**src/rtl/wb_multi_port_bridge_if.sv**
```systemverilog
// Interfaces for wb_multi_port_bridge: the native per-core channel bundle and the
// Wishbone classic master bundle toward the Controller.

interface wb_multi_port_bridge_ch_if #(
    parameter int NUM_CH = 2,
    parameter int ADDR_W = 32,
    parameter int DATA_W = 32
);
    logic [NUM_CH-1:0]            ch_en_i;
    logic [NUM_CH-1:0]            ch_we_i;
    logic [NUM_CH*ADDR_W-1:0]     ch_addr_i;
    logic [NUM_CH*DATA_W-1:0]     ch_data_i;
    logic [NUM_CH*(DATA_W/8)-1:0] ch_strobe_i;
    logic [NUM_CH-1:0]            ch_valid_o;
    logic [NUM_CH-1:0]            ch_err_o;
    logic [DATA_W-1:0]            ch_data_o;

    // master = the core side issuing requests, slave = the bridge serving them
    modport master (
        output ch_en_i, ch_we_i, ch_addr_i, ch_data_i, ch_strobe_i,
        input  ch_valid_o, ch_err_o, ch_data_o
    );

    modport slave (
        input  ch_en_i, ch_we_i, ch_addr_i, ch_data_i, ch_strobe_i,
        output ch_valid_o, ch_err_o, ch_data_o
    );
endinterface

interface wb_multi_port_bridge_wb_if #(
    parameter int ADDR_W = 32,
    parameter int DATA_W = 32
);
    logic                wb_cyc_o;
    logic                wb_stb_o;
    logic                wb_we_o;
    logic [ADDR_W-1:0]   wb_addr_o;
    logic [DATA_W-1:0]   wb_data_o;
    logic [DATA_W/8-1:0] wb_sel_o;
    logic [DATA_W-1:0]   wb_data_i;
    logic                wb_ack_i;
    logic                wb_err_i;

    modport master (
        output wb_cyc_o, wb_stb_o, wb_we_o, wb_addr_o, wb_data_o, wb_sel_o,
        input  wb_data_i, wb_ack_i, wb_err_i
    );

    modport slave (
        input  wb_cyc_o, wb_stb_o, wb_we_o, wb_addr_o, wb_data_o, wb_sel_o,
        output wb_data_i, wb_ack_i, wb_err_i
    );
endinterface

```
**src/rtl/wb_multi_port_bridge.sv**
```systemverilog
// Round-robin bridge from N native core memory channels onto one Wishbone classic
// master, with per-channel write masking, bus timeout and one outstanding cycle.

module wb_multi_port_bridge #(
    parameter int                NUM_CH         = 2,
    parameter int                ADDR_W         = 32,
    parameter int                DATA_W         = 32,
    parameter logic [NUM_CH-1:0] WRITE_MASK     = 2'b10,
    parameter int unsigned       TIMEOUT_CYCLES = 1024
) (
    input logic                        clk,
    input logic                        rst,
    wb_multi_port_bridge_ch_if.slave   ch,
    wb_multi_port_bridge_wb_if.master  wb
);

    localparam int SEL_W = DATA_W / 8;
    localparam int IDX_W = (NUM_CH > 1) ? $clog2(NUM_CH) : 1;
    localparam int CNT_W = (TIMEOUT_CYCLES > 1) ? $clog2(TIMEOUT_CYCLES) : 1;

    typedef enum logic [1:0] {
        IDLE,
        BUS,
        RESP
    } state_t;

    state_t state_q, state_d;

    logic [IDX_W-1:0]  ptr_q, ptr_d;
    logic [IDX_W-1:0]  grant_q, grant_d;
    logic [CNT_W-1:0]  cnt_q, cnt_d;
    logic              cyc_q, cyc_d;
    logic              we_q, we_d;
    logic [ADDR_W-1:0] addr_q, addr_d;
    logic [DATA_W-1:0] wdata_q, wdata_d;
    logic [SEL_W-1:0]  sel_q, sel_d;
    logic [DATA_W-1:0] rdata_q, rdata_d;
    logic              err_q, err_d;
    logic [NUM_CH-1:0] valid_q, valid_d;
    logic [NUM_CH-1:0] verr_q, verr_d;

    logic              arb_found;
    logic [IDX_W-1:0]  arb_idx;
    logic [IDX_W-1:0]  cand;

    logic              g_we;
    logic              g_mask;
    logic [ADDR_W-1:0] g_addr;
    logic [DATA_W-1:0] g_data;
    logic [SEL_W-1:0]  g_strobe;

    // Search starts just past the last served channel so it gets lowest priority.
    always_comb begin : arbiter
        arb_found = 1'b0;
        arb_idx   = ptr_q;
        cand      = '0;
        for (int k = 1; k <= NUM_CH; k++) begin
            cand = IDX_W'((int'(ptr_q) + k) % NUM_CH);
            if (!arb_found && ch.ch_en_i[cand]) begin
                arb_found = 1'b1;
                arb_idx   = cand;
            end
        end
    end

    always_comb begin : field_mux
        g_we     = 1'b0;
        g_mask   = 1'b0;
        g_addr   = '0;
        g_data   = '0;
        g_strobe = '0;
        for (int i = 0; i < NUM_CH; i++) begin
            if (arb_idx == IDX_W'(i)) begin
                g_we     = ch.ch_we_i[i];
                g_mask   = WRITE_MASK[i];
                g_addr   = ch.ch_addr_i[i*ADDR_W +: ADDR_W];
                g_data   = ch.ch_data_i[i*DATA_W +: DATA_W];
                g_strobe = ch.ch_strobe_i[i*SEL_W +: SEL_W];
            end
        end
    end

    always_comb begin : fsm_next
        state_d = state_q;
        ptr_d   = ptr_q;
        grant_d = grant_q;
        cnt_d   = cnt_q;
        cyc_d   = cyc_q;
        we_d    = we_q;
        addr_d  = addr_q;
        wdata_d = wdata_q;
        sel_d   = sel_q;
        rdata_d = rdata_q;
        err_d   = err_q;
        valid_d = '0;
        verr_d  = '0;

        unique case (state_q)
            IDLE: begin
                if (arb_found) begin
                    grant_d = arb_idx;
                    ptr_d   = arb_idx;
                    cyc_d   = 1'b1;
                    we_d    = g_we & g_mask;
                    addr_d  = g_addr;
                    wdata_d = g_mask ? g_data : '0;
                    sel_d   = (g_we & g_mask) ? g_strobe : '1;
                    cnt_d   = '0;
                    state_d = BUS;
                end
            end

            BUS: begin
                if (wb.wb_err_i) begin
                    cyc_d   = 1'b0;
                    rdata_d = '0;
                    err_d   = 1'b1;
                    state_d = RESP;
                end else if (wb.wb_ack_i) begin
                    cyc_d   = 1'b0;
                    rdata_d = wb.wb_data_i;
                    err_d   = 1'b0;
                    state_d = RESP;
                end else if (TIMEOUT_CYCLES != 0) begin
                    if (cnt_q == CNT_W'(TIMEOUT_CYCLES - 1)) begin
                        cyc_d   = 1'b0;
                        rdata_d = '0;
                        err_d   = 1'b1;
                        state_d = RESP;
                    end else begin
                        cnt_d = cnt_q + CNT_W'(1);
                    end
                end
            end

            RESP: begin
                for (int i = 0; i < NUM_CH; i++) begin
                    valid_d[i] = (grant_q == IDX_W'(i));
                    verr_d[i]  = (grant_q == IDX_W'(i)) & err_q;
                end
                state_d = IDLE;
            end

            default: state_d = IDLE;
        endcase
    end

    // Reset parks the pointer on the last channel so channel 0 wins the first search.
    always_ff @(posedge clk) begin
        if (rst) begin
            state_q <= IDLE;
            ptr_q   <= IDX_W'(NUM_CH - 1);
            grant_q <= '0;
            cnt_q   <= '0;
            cyc_q   <= 1'b0;
            we_q    <= 1'b0;
            addr_q  <= '0;
            wdata_q <= '0;
            sel_q   <= '0;
            rdata_q <= '0;
            err_q   <= 1'b0;
            valid_q <= '0;
            verr_q  <= '0;
        end else begin
            state_q <= state_d;
            ptr_q   <= ptr_d;
            grant_q <= grant_d;
            cnt_q   <= cnt_d;
            cyc_q   <= cyc_d;
            we_q    <= we_d;
            addr_q  <= addr_d;
            wdata_q <= wdata_d;
            sel_q   <= sel_d;
            rdata_q <= rdata_d;
            err_q   <= err_d;
            valid_q <= valid_d;
            verr_q  <= verr_d;
        end
    end

    assign wb.wb_cyc_o  = cyc_q;
    assign wb.wb_stb_o  = cyc_q;
    assign wb.wb_we_o   = we_q;
    assign wb.wb_addr_o = addr_q;
    assign wb.wb_data_o = wdata_q;
    assign wb.wb_sel_o  = sel_q;

    assign ch.ch_valid_o = valid_q;
    assign ch.ch_err_o   = verr_q;
    assign ch.ch_data_o  = rdata_q;

endmodule
```
**src/flat_wrapper.sv**
```systemverilog
// flat-port wrapper written by rule: the top's interface ports become plain ports
module wb_multi_port_bridge_flat 
#(
    parameter int                NUM_CH         = 2,
    parameter int                ADDR_W         = 32,
    parameter int                DATA_W         = 32,
    parameter logic [NUM_CH-1:0] WRITE_MASK     = 2'b10,
    parameter int unsigned       TIMEOUT_CYCLES = 1024
)
  (clk, rst, ch_ch_en_i, ch_ch_we_i, ch_ch_addr_i, ch_ch_data_i, ch_ch_strobe_i, ch_ch_valid_o, ch_ch_err_o, ch_ch_data_o, wb_wb_cyc_o, wb_wb_stb_o, wb_wb_we_o, wb_wb_addr_o, wb_wb_data_o, wb_wb_sel_o, wb_wb_data_i, wb_wb_ack_i, wb_wb_err_i);
  wb_multi_port_bridge_ch_if #(.NUM_CH(NUM_CH), .ADDR_W(ADDR_W), .DATA_W(DATA_W)) ch_i ();
  wb_multi_port_bridge_wb_if #(.ADDR_W(ADDR_W), .DATA_W(DATA_W)) wb_i ();
  input logic clk;
  input logic rst;
  input wire logic [$bits(ch_i.ch_en_i)-1:0] ch_ch_en_i;
  input wire logic [$bits(ch_i.ch_we_i)-1:0] ch_ch_we_i;
  input wire logic [$bits(ch_i.ch_addr_i)-1:0] ch_ch_addr_i;
  input wire logic [$bits(ch_i.ch_data_i)-1:0] ch_ch_data_i;
  input wire logic [$bits(ch_i.ch_strobe_i)-1:0] ch_ch_strobe_i;
  output wire logic [$bits(ch_i.ch_valid_o)-1:0] ch_ch_valid_o;
  output wire logic [$bits(ch_i.ch_err_o)-1:0] ch_ch_err_o;
  output wire logic [$bits(ch_i.ch_data_o)-1:0] ch_ch_data_o;
  output wire logic [$bits(wb_i.wb_cyc_o)-1:0] wb_wb_cyc_o;
  output wire logic [$bits(wb_i.wb_stb_o)-1:0] wb_wb_stb_o;
  output wire logic [$bits(wb_i.wb_we_o)-1:0] wb_wb_we_o;
  output wire logic [$bits(wb_i.wb_addr_o)-1:0] wb_wb_addr_o;
  output wire logic [$bits(wb_i.wb_data_o)-1:0] wb_wb_data_o;
  output wire logic [$bits(wb_i.wb_sel_o)-1:0] wb_wb_sel_o;
  input wire logic [$bits(wb_i.wb_data_i)-1:0] wb_wb_data_i;
  input wire logic [$bits(wb_i.wb_ack_i)-1:0] wb_wb_ack_i;
  input wire logic [$bits(wb_i.wb_err_i)-1:0] wb_wb_err_i;
  assign ch_i.ch_en_i = ch_ch_en_i;
  assign ch_i.ch_we_i = ch_ch_we_i;
  assign ch_i.ch_addr_i = ch_ch_addr_i;
  assign ch_i.ch_data_i = ch_ch_data_i;
  assign ch_i.ch_strobe_i = ch_ch_strobe_i;
  assign ch_ch_valid_o = ch_i.ch_valid_o;
  assign ch_ch_err_o = ch_i.ch_err_o;
  assign ch_ch_data_o = ch_i.ch_data_o;
  assign wb_wb_cyc_o = wb_i.wb_cyc_o;
  assign wb_wb_stb_o = wb_i.wb_stb_o;
  assign wb_wb_we_o = wb_i.wb_we_o;
  assign wb_wb_addr_o = wb_i.wb_addr_o;
  assign wb_wb_data_o = wb_i.wb_data_o;
  assign wb_wb_sel_o = wb_i.wb_sel_o;
  assign wb_i.wb_data_i = wb_wb_data_i;
  assign wb_i.wb_ack_i = wb_wb_ack_i;
  assign wb_i.wb_err_i = wb_wb_err_i;
  wb_multi_port_bridge #(.NUM_CH(NUM_CH), .ADDR_W(ADDR_W), .DATA_W(DATA_W), .WRITE_MASK(WRITE_MASK), .TIMEOUT_CYCLES(TIMEOUT_CYCLES)) u_core (.clk(clk), .rst(rst), .ch(ch_i), .wb(wb_i));
endmodule
```
**config.mk**
```make
export PLATFORM = ihp-sg13g2
export DESIGN_NAME = wb_multi_port_bridge_flat
export DESIGN_NICKNAME = d
export VERILOG_FILES = /design/src/rtl/wb_multi_port_bridge_if.sv /design/src/rtl/wb_multi_port_bridge.sv /design/src/flat_wrapper.sv
export SDC_FILE = /design/constraint.sdc
export NUM_CORES = 1
export LEC_CHECK = 0
export ABC_CLOCK_PERIOD_IN_PS = 1200
export BUFFER_PORTS_ARGS = -buffer_cell sg13g2_buf_4
export CORE_ASPECT_RATIO = 1.4
export CORE_MARGIN = 24
export CORE_UTILIZATION = 49
export DETAILED_ROUTE_END_ITERATION = 8
export PLACE_DENSITY = 0.82
export SLEW_MARGIN = 0
export SYNTH_ARGS = -nofsm -noshare
export SYNTH_HDL_FRONTEND = slang
export SYNTH_SLANG_ARGS = --single-unit
```
**constraint.sdc**
```tcl
create_clock -name clk -period 1.2 [get_ports clk]
set_input_delay 0.06 -clock clk [delete_from_list [all_inputs] [get_ports clk]]
set_output_delay 0.06 -clock clk [all_outputs]
set_load 0.005 [all_outputs]
```
==> results of run 1 <==
## state kept, by name (all words and copies together), names as in the netlist
name	flops
u_core.cnt_q	10
u_core.wb.wb_addr_o	32
u_core.ch.ch_data_o	32
u_core.ch.ch_err_o	2
u_core.wb.wb_data_o	32
u_core.ptr_q	1
u_core.state_q	2
u_core.ch.ch_valid_o	2
u_core.err_q	1
u_core.wb.wb_we_o	1
u_core.grant_q	1
u_core.wb.wb_sel_o	4
u_core.wb.wb_cyc_o	1
## routing by layer
layer	vias up	wire length (um)	track usage, %	share of wire, %
Metal1	3235	-	-	-
Metal2	3289	20600	37.0	53
Metal3	493	13900	16.1	36
Metal4	6	4060	1.54	11
Metal5	-	43	0	0.11
## worst paths after layout
kind / startpoint / end / slack [ns] / cells after the start
setup / recovery: u_core.cnt_q[0] / u_core.cnt_q[2] / 0.004 / 5
hold / removal: ch_ch_addr_i[7] / u_core.wb.wb_addr_o[7] / 0.002 / 5
setup reg to reg: u_core.cnt_q[0] / u_core.cnt_q[2] / 0.004 / 5
hold reg to reg: u_core.grant_q / u_core.ch.ch_valid_o[0] / 0.27 / 1
## timing repair
action	CTS	global route
resized for setup	0	30
setup endpoints to repair	0	83
hold buffers	98	1
setup buffers	0	9
hold endpoints to repair	91	1
## power breakdown
part / internal, mW / switching (mW)
Clock: 3.96 / 1.66
Sequential: 5.81 / 0.119
Combinational: 0.918 / 0.757
Total: 10.7 / 2.54
## layout by cell type, fill, tap and decap left out, types with 2 or more instances in the layout
cell type             count
sg13g2_and2_1            37
sg13g2_nor2b_1            3
sg13g2_buf_16            16
sg13g2_buf_8             36
sg13g2_dfrbpq_1         119
sg13g2_and3_1            33
sg13g2_inv_1             80
sg13g2_nor2_1            44
sg13g2_dlygate4sd3_1     99
sg13g2_mux2_1             3
sg13g2_a221oi_1           6
sg13g2_nor3_1            68
sg13g2_nand4_1            6
sg13g2_nand2_1           46
sg13g2_buf_1             60
sg13g2_or2_1              3
sg13g2_a21oi_2            2
sg13g2_nor2_2             2
sg13g2_buf_2             26
sg13g2_a21o_1            34
sg13g2_o21ai_1           43
sg13g2_dfrbpq_2           2
sg13g2_a21oi_1           42
sg13g2_tiehi            121
sg13g2_buf_4            251
sg13g2_nor3_2             4
sg13g2_a22oi_1            4
sg13g2_nand3_1            9
## cells by family (layout without fill, tap and decap cells)
| kind of cell | count (synthesis) | in the layout | synth area share [%] |
|---|---|---|---|
| AND/OR/NAND/NOR | 264 | 264 | 22.5 |
| AO/OA/AOI/OAI | 131 | 131 | 12.6 |
| buffers and inverters | 125 | 568 | 8.89 |
| flip-flops | 121 | 121 | 55.4 |
| multiplexers | 3 | 3 | 0.509 |
| other | 1 | 121 | 0.0679 |
## metrics by stage
| stage | worst slack, ns | hold slack [ns] |
|---|---|---|
| floorplan | 0.171 | 0.146 |
| global placement | 0.0678 | 0.234 |
| detailed placement | 0.0292 | 0.234 |
| CTS | 0.00598 | 0.000349 |
| global route | -0.0660 | 0.00953 |
| finish | 0.00374 | 0.00193 |
## Yosys cell counts (4+ instances only)
master | instances | share of area (%)
sg13g2_a221oi_1 | 6 | 0.81
sg13g2_and3_1 | 33 | 3.9
sg13g2_a21o_1 | 34 | 4.0
sg13g2_buf_1 | 29 | 2.0
sg13g2_nand4_1 | 6 | 0.61
sg13g2_nand3_1 | 9 | 0.76
sg13g2_dfrbpq_1 | 121 | 55
sg13g2_and2_1 | 37 | 3.1
sg13g2_nor3_1 | 72 | 6.1
sg13g2_a22oi_1 | 4 | 0.41
sg13g2_nand2_1 | 46 | 3.1
sg13g2_buf_2 | 10 | 0.85
sg13g2_a21oi_1 | 44 | 3.7
sg13g2_inv_1 | 73 | 3.7
sg13g2_or2_1 | 4 | 0.34
sg13g2_o21ai_1 | 43 | 3.6
sg13g2_buf_4 | 6 | 0.81
sg13g2_buf_8 | 7 | 1.5
sg13g2_nor2_1 | 44 | 3.0
## area by class of cell
class / instances / area share, %
tie cells: 121 / 4.72
repair buffers: 439 / 32.3
flip-flops and latches: 121 / 31.9
clock buffers: 49 / 8.08
multi-input cells: 398 / 20.7
clock inverters: 7 / 0.205
inverters: 73 / 2.14
## critical path, stage by stage (launching register included)
cell and delay, ns:
sg13g2_dfrbpq_1 0.22, sg13g2_nand3_1 0.19, sg13g2_buf_1 0.13, sg13g2_nor3_2 0.12, sg13g2_o21ai_1 0.17, sg13g2_a221oi_1 0.21
==> results_dict.tcl, run 1 <==
set metrics [dict create \
    die-area_um2 38500 \
    post_drt_via_cell_ratio 5.81 \
    timing.critical_path.fanout_max 5 \
    number_of_routed_nets_with_antenna_violations 0 \
    syn-mean-instance-area_um2 16.6 \
    max_clock_freq_mhz 836 \
    min_path_type "primary input to flip-flop" \
    timing_max_transition_violations_final 0 \
    final_core_util_pct 87.6 \
    final.period_utilization_pct 99.7 \
    place_congestion 0.570 \
    detail_route.wirelength_um 38600 \
    dp.cells 1044 \
    criticalPathCategory "flip-flop to flip-flop" \
    cts-buffers-inserted 49 \
    instances_no_fill 1208 \
    placedInstanceArea_um2 15300 \
    master_cell_of_the_clock_root_buffer "sg13g2_buf_8" \
    post-route-drc-count 0 \
    die-width_um 173 \
    layout_min_cycle_time_ns 1.20 \
    drv_fanout 1 \
    multiInputGateArea_um2 3860 \
    yosysWarnings 1 \
    portBuffers 245 \
    htreeDepth 5 \
    grt.total_usage_pct 12.9 \
    dieHeight_um 223 \
    antenna_found_initial 0 \
    final_net_count 1379 \
    finalHoldViolations 0 \
    violations "max-fanout violations" \
    fillerInstances 596 \
    setup_total_negative_slack_ns 0 \
    skew_ns 0.00951 \
    grt_max_degree 17 \
    status "complete, but fails checks" \
    startpoint_type "flip-flop" \
    post-layout-total-power_mw 13.2 \
    synth_cells 645 \
    grt_pass1_wl_um 54500 \
    clock_tree_buf_depth 3 \
    cts.reportedPaths.clkPinSlew_ns 0.02 \
    tap-cell-count 0 \
    first_pass_iters 5 \
    final-setup-viol-count 0 \
    synth_seq_area_share_pct 55.4 \
    num_io_pins 283 \
    postSynth.topFlopCell "sg13g2_dfrbpq_1" \
    crit_path_end_kind "flip-flop" \
    initial_utilization_pct 50.4 \
    timing.critical_path.arrival_ns 1.40 \
    leakage_nw 392 \
    detailed_place_hpwl_um 22600 \
    maxcap_viol_count 0 \
    powerDensity_nw_per_um2 711 \
    worst_skew_pair.late_latency_ns 0.37 \
    worst_slew_margin_rel_pct 88.8 \
    insertedDiodeCount 0 \
    yosys_register_bits 121 \
    core_region_area_um2 21200 \
    grt_pass1_vias 6760 \
    post_synth_instance_area_um2 10700 \
    wl_per_cell_um 31.9 \
    vias_after_detailed_routing 7023 \
    ir_drop_mv 13.9 \
    grt.overflow.total 0 \
    yosys.cell_types.count 30 \
    row_count 45 \
    drt-initial-drc-count 711 \
    fraction_of_layout_cells_with_a_size_suffix_above_1_pct 28.5 \
    final_area_um2 18600 \
    crit_required_ns 1.41 \
    tritoncts_clock_tree "done" \
    area_delta_synth_final_pct 74.0 \
    layout.area.seq_um2 5930 \
    tritoncts_num_sinks 121 \
    worst_slew_pin_slew_ns 0.281 \
]
Power figures use the tool's default switching activity.
==> run 2, diff against run 1 <==
--- a/config.mk
+++ b/config.mk
@@ -5,7 +5,7 @@
 export SDC_FILE = /design/constraint.sdc
 export NUM_CORES = 1
 export LEC_CHECK = 0
-export ABC_CLOCK_PERIOD_IN_PS = 1200
+export ABC_CLOCK_PERIOD_IN_PS = 1150
 export BUFFER_PORTS_ARGS = -buffer_cell sg13g2_buf_4
 export CORE_ASPECT_RATIO = 1.4
 export CORE_MARGIN = 24
==> constraint.sdc (replaced) <==
create_clock -name clk -period 1.15 [get_ports clk]
set_input_delay 0.0575 -clock clk [delete_from_list [all_inputs] [get_ports clk]]
set_output_delay 0.0575 -clock clk [all_outputs]
set_load 0.005 [all_outputs]
==> run 2 against run 1 <==
Compared with the run above: the run ends with negative hold slack, max-fanout violations, negative setup slack unresolved; final area rose by 0.45%; sequential power rose by 4.4%; critical path type unchanged; clock skew up 0.00084 ns; clock power rose by 3.7%.
==> results_dict.tcl, run 2 (same netlist as run 1, synthesis figures left out) <==
set metrics [dict create \
    grt_util_metal3_pct 16.2 \
    number_of_routed_nets_with_antenna_violations 0 \
    wl_per_cell_um 31.5 \
    place_congestion 0.580 \
    worst_skew_pair.late_latency_ns 0.37 \
    finalHoldViolations 1 \
    initial_utilization_pct 50.4 \
    grtUsagemetal2_pct 36.3 \
    leading_cell_types_in_the_layout_fill_and_taps_excluded "sg13g2_buf_4, sg13g2_tiehi, sg13g2_dfrbpq_1" \
    maxcap_viol_count 0 \
    post_drt_via_cell_ratio 5.78 \
    cts-buffers-inserted 49 \
    instances_no_fill 1211 \
    final_common_cell "sg13g2_buf_4" \
    crit_path_end_kind "flip-flop" \
    route.metal3.wl_um 14100 \
    startpoint_type "flip-flop" \
    skew_ns 0.0103 \
    fin_worst_hold_slack_ns -0.00422 \
    htreeDepth 5 \
    powerDensity_nw_per_um2 737 \
    dp.cells 1045 \
    timing_max_transition_violations_final 0 \
    insertedDiodeCount 0 \
    cts.reportedPaths.clkPinSlew_ns 0.02 \
    timing.critical_path.arrival_ns 1.40 \
    timing.critical_path.fanout_max 8 \
    detail_route.wirelength_um 38200 \
    grt_pass1_wl_um 53900 \
    final.period_utilization_pct 102 \
    criticalPathCategory "flip-flop to flip-flop" \
    timing.critical_path.slowest_cell_delay_ns 0.25 \
    grt.metal4_usage_pct 1.07 \
    tritoncts_clock_tree "done" \
    wl_metal4_um 3270 \
    tritoncts_num_sinks 121 \
    worst_slew_margin_rel_pct 87.5 \
    vias_after_detailed_routing 7000 \
    final_core_util_pct 88.0 \
    worst_setup_timing_slack_at_the_placement_stage_ns 0.0203 \
    grt_max_degree 17 \
    max_clock_freq_mhz 851 \
    grt_pass1_vias 6748 \
    setup_repair_after_global_routing_missed_its_margin "true" \
    area_delta_synth_final_pct 74.8 \
    final_net_count 1382 \
    setup_total_negative_slack_ns -0.0369 \
    grt.total_usage_pct 12.7 \
    master_cell_of_the_clock_root_buffer "sg13g2_buf_8" \
    core_region_area_um2 21200 \
    post-layout-total-power_mw 13.8 \
    slowest_stage_cell_on_the_critical_path "sg13g2_nand3_1" \
    post-route-drc-count 0 \
    route.layer.metal2.wl_um 20700 \
    clock_tree_buf_depth 3 \
    final-setup-viol-count 2 \
    dieHeight_um 223 \
    placedInstanceArea_um2 15300 \
    violations "negative hold slack, max-fanout violations, negative setup slack" \
    worstPathCellList "or2_2 -> buf_2 -> nand3_1 -> or2_1 -> a21oi_1" \
    drt-initial-drc-count 567 \
    detailed_place_hpwl_um 22100 \
    fin_ws_ns -0.0255 \
    antenna_found_initial 0 \
    drv_fanout 1 \
    min_path_type "primary input to flip-flop" \
    fraction_of_layout_cells_with_a_size_suffix_above_1_pct 29.1 \
    portBuffers 245 \
    die-area_um2 38500 \
    die-width_um 173 \
    regToRegStartpoint "u_core.ptr_q" \
    crit_required_ns 1.37 \
    num_io_pins 283 \
    tap-cell-count 0 \
    row_count 45 \
    grt_most_used_layer "Metal2" \
    worstHoldStart "ch_ch_addr_i[16]" \
    worstSetupStartpoint "u_core.ptr_q" \
    layout_min_cycle_time_ns 1.18 \
    leakage_nw 390 \
    grt.overflow.total 0 \
    worst_slew_pin_slew_ns 0.313 \
    ir_drop_mv 16.3 \
    first_pass_iters 5 \
    final_area_um2 18700 \
    status "complete, but fails checks" \
]
==> run 2: cell count changes in the layout (fill, tap and decap cells not counted), moves of 2 or more <==
cell,previous run,this run
sg13g2_dfrbpq_2,2,4
sg13g2_dlygate4sd3_1,99,103
sg13g2_buf_2,26,29
sg13g2_buf_1,60,54
sg13g2_dfrbpq_1,119,117
sg13g2_buf_4,251,253
==> run 2: what timing repair did <==
action	4_1_cts	5_1_grt
hold buffers	103	0
setup endpoints to repair	6	98
setup buffers	0	7
hold endpoints to repair	95	0
resized for setup	1	36
pin swaps	0	8
==> run 2: critical path, delay by kind of cell, from the launching register on <==
family	cells	cell delay, ns
and+or+nand+nor	3	0.58
DFF	1	0.20
buffers and inverters	1	0.16
AOI/OAI and AO/OA	1	0.10
==> run 2: metal layers <==
metal | vias to the layer above | share of wire, %
Metal5 | - | 0.12
Metal4 | 9 | 8.6
Metal3 | 398 | 37
Metal2 | 3345 | 54
Metal1 | 3248 | -
==> run 2: final cells by class <==
| class | count | area [um^2] |
|---|---|---|
| sequential | 121 | 5930 |
| multi-input combinational | 398 | 3860 |
| fill | 567 | 2540 |
| timing repair buffer | 442 | 6080 |
| clock inverter | 7 | 38.1 |
| clock buffer | 49 | 1500 |
| inverter | 73 | 397 |
| tie | 121 | 878 |
==> run 2: report_power, final <==
| group | total (mW) | internal, mW | switching [mW] |
|---|---|---|---|
| clock | 5.84 | 4.13 | 1.71 |
| sequential | 6.19 | 6.06 | 0.122 |
| combinational | 1.74 | 0.965 | 0.773 |
| total | 13.8 | 11.2 | 2.60 |
==> run 2: worst paths after layout <==
path	end	slack (ns)	depth (start not counted)
max	u_core.wb.wb_we_o	-0.03	5
min	u_core.wb.wb_addr_o[16]	-0.004	5
max reg2reg	u_core.wb.wb_we_o	-0.03	5
min reg2reg	u_core.ch.ch_valid_o[0]	0.28	1
==> run 3, diff against run 2 <==
--- a/config.mk
+++ b/config.mk
@@ -12,6 +12,7 @@
 export CORE_UTILIZATION = 49
 export DETAILED_ROUTE_END_ITERATION = 8
 export PLACE_DENSITY = 0.82
+export RECOVER_POWER = 25
 export SLEW_MARGIN = 0
 export SYNTH_ARGS = -nofsm -noshare
 export SYNTH_HDL_FRONTEND = slang
==> run 3 against run 2 <==
Compared with the run above: the run still ends with negative hold slack, max-fanout violations, negative setup slack unresolved; largest power group unchanged; worst setup slack improved by 0.0088 ns; register-to-register slack about the same; combinational power shrank 3%.
==> results_dict.tcl, run 3 (same netlist as run 1, synthesis figures left out) <==
set metrics [dict create \
    timing.critical_path.slowest_cell_delay_ns 0.24 \
    place_congestion 0.580 \
    worst-path-buf-inv 1 \
    setup_repair_after_global_routing_missed_its_margin "true" \
    tap-cell-count 0 \
    netSwitchingFraction_pct 18.9 \
    grt_pass1_wl_um 53900 \
    post_drt_via_cell_ratio 5.82 \
    violations "negative hold slack, max-fanout violations, negative setup slack" \
    drv_fanout 1 \
    detailed_place_hpwl_um 22100 \
    layout_min_cycle_time_ns 1.17 \
    maxcap_viol_count 0 \
    worst_slew_margin_rel_pct 87.5 \
    timing.critical_path.arrival_ns 1.39 \
    power.clock.fraction_pct 42.7 \
    grt_pass1_vias 6748 \
    cts.reportedPaths.clkPinSlew_ns 0.03 \
    fin_worst_hold_slack_ns -0.00818 \
    worstPathCellList "or2_2 -> buf_2 -> nand3_1 -> or2_1 -> a21oi_1" \
    final_area_um2 18600 \
    fraction_of_layout_cells_with_a_size_suffix_above_1_pct 24.6 \
    final_net_count 1382 \
    master_cell_of_the_clock_root_buffer "sg13g2_buf_8" \
    drt-initial-drc-count 619 \
    antenna_found_initial 0 \
    status "complete, but fails checks" \
    timing.critical_path.fanout_max 8 \
    final-setup-viol-count 1 \
    htreeDepth 5 \
    tritoncts_num_sinks 121 \
    die-area_um2 38500 \
    tritoncts_clock_tree "done" \
    wl_per_cell_um 31.5 \
    max_clock_freq_mhz 857 \
    vias_after_detailed_routing 7045 \
    ir_drop_mv 16.2 \
    timing_max_transition_violations_final 0 \
    cts-buffers-inserted 49 \
    number_of_routed_nets_with_antenna_violations 0 \
    crit_required_ns 1.37 \
    fillerInstances 579 \
    dieHeight_um 223 \
    clock_tree_buf_depth 3 \
    cpLargestDelayFamily "simple AND/OR/NAND/NOR gates" \
    final_core_util_pct 87.6 \
    fin_ws_ns -0.0168 \
    num_io_pins 283 \
    crit_path_end_kind "flip-flop" \
    startpoint_type "flip-flop" \
    leakage_nw 386 \
    slowest_stage_cell_on_the_critical_path "sg13g2_nand3_1" \
    power.sequential.fraction_pct 45.0 \
    combinationalPowerShare_pct 12.3 \
    power.switching_mw 2.60 \
    worst_slew_pin_slew_ns 0.313 \
    worst_skew_pair.late_latency_ns 0.37 \
    skew_ns 0.0103 \
    leading_cell_types_in_the_layout_fill_and_taps_excluded "sg13g2_buf_4, sg13g2_tiehi, sg13g2_dfrbpq_1" \
    criticalPathCategory "flip-flop to flip-flop" \
    die-width_um 173 \
    initial_utilization_pct 50.4 \
    min_path_type "primary input to flip-flop" \
    final_common_cell "sg13g2_buf_4" \
    power.internal_mw 11.1 \
    finalHoldViolations 2 \
    insertedDiodeCount 0 \
    row_count 45 \
    post-route-drc-count 0 \
    grt.total_usage_pct 12.7 \
    first_pass_iters 5 \
    area_delta_synth_final_pct 73.8 \
    final.period_utilization_pct 101 \
    powerDensity_nw_per_um2 738 \
    grt.overflow.total 0 \
    detail_route.wirelength_um 38200 \
    portBuffers 245 \
    placedInstanceArea_um2 15300 \
    grt_max_degree 17 \
    core_region_area_um2 21200 \
]
-- run 3: path summary, 6_finish.rpt --
path | depth (start not counted) | slack (ns) | to | from
worst max-delay path | 5 | -0.02 | u_core.wb.wb_we_o | u_core.ptr_q
worst max register to register | 5 | -0.02 | u_core.wb.wb_we_o | u_core.ptr_q
worst min-delay path | 5 | -0.008 | u_core.wb.wb_addr_o[16] | ch_ch_addr_i[16]
worst min register to register | 1 | 0.28 | u_core.ch.ch_valid_o[0] | u_core.grant_q
-- run 3: what timing repair did --
action,CTS,global route
hold buffers,103,0
endpoints found under the setup margin,6,98
hold endpoints to repair,95,0
setup buffers,0,7
gates resized for setup,1,36
pin swaps,0,8
-- run 3: power groups by stage --
stage | registers [mW] | logic (mW) | clock network (mW)
6_report | 6.18 | 1.69 | 5.85
3_5_place_dp | 6.21 | 1.35 | 0
5_1_grt | 6.19 | 1.83 | 6.09
3_3_place_gp | 6.20 | 1.33 | 0
2_1_floorplan | 6.19 | 0.576 | 0
4_1_cts | 6.17 | 1.60 | 5.80
-- run 3: worst min-delay path, delay by kind of cell --
kind | cells | cell delay [ns]
AND/OR/NAND/NOR | 2 | 0.14
buffers and inverters | 2 | 0.09
AO/OA/AOI/OAI | 1 | 0.04
-- run 3: cell type report --
class / instances / area (um^2) / area share, %
Timing Repair Buffer: 442 / 5980 / 32.2
Sequential cell: 121 / 5930 / 31.9
Multi-Input combinational cell: 398 / 3860 / 20.8
Clock buffer: 49 / 1500 / 8.09
Tie cell: 121 / 878 / 4.72
Inverter: 73 / 397 / 2.14
Clock inverter: 7 / 38.1 / 0.205
-- run 3: metrics by stage --
stage	cells	TNS (ns)	total power, mW	worst slack, ns
global placement	1045	0	7.53	0.0332
detailed placement	1045	0	7.56	0.0203
global route	1211	-0.433	14.1	-0.0974
finish	1211	-0.0168	13.7	-0.0168
CTS	1204	0	13.6	0.00627
floorplan	765	0	6.76	0.121
-- run 3: metal layers --
metal | routed length, um | vias to the layer above | GRT usage (%)
Metal1 | - | 3249 | -
Metal2 | 20600 | 3368 | 36.3
Metal3 | 14200 | 428 | 16.2
Metal4 | 3480 | 0 | 1.07
Metal5 | 0 | - | 0
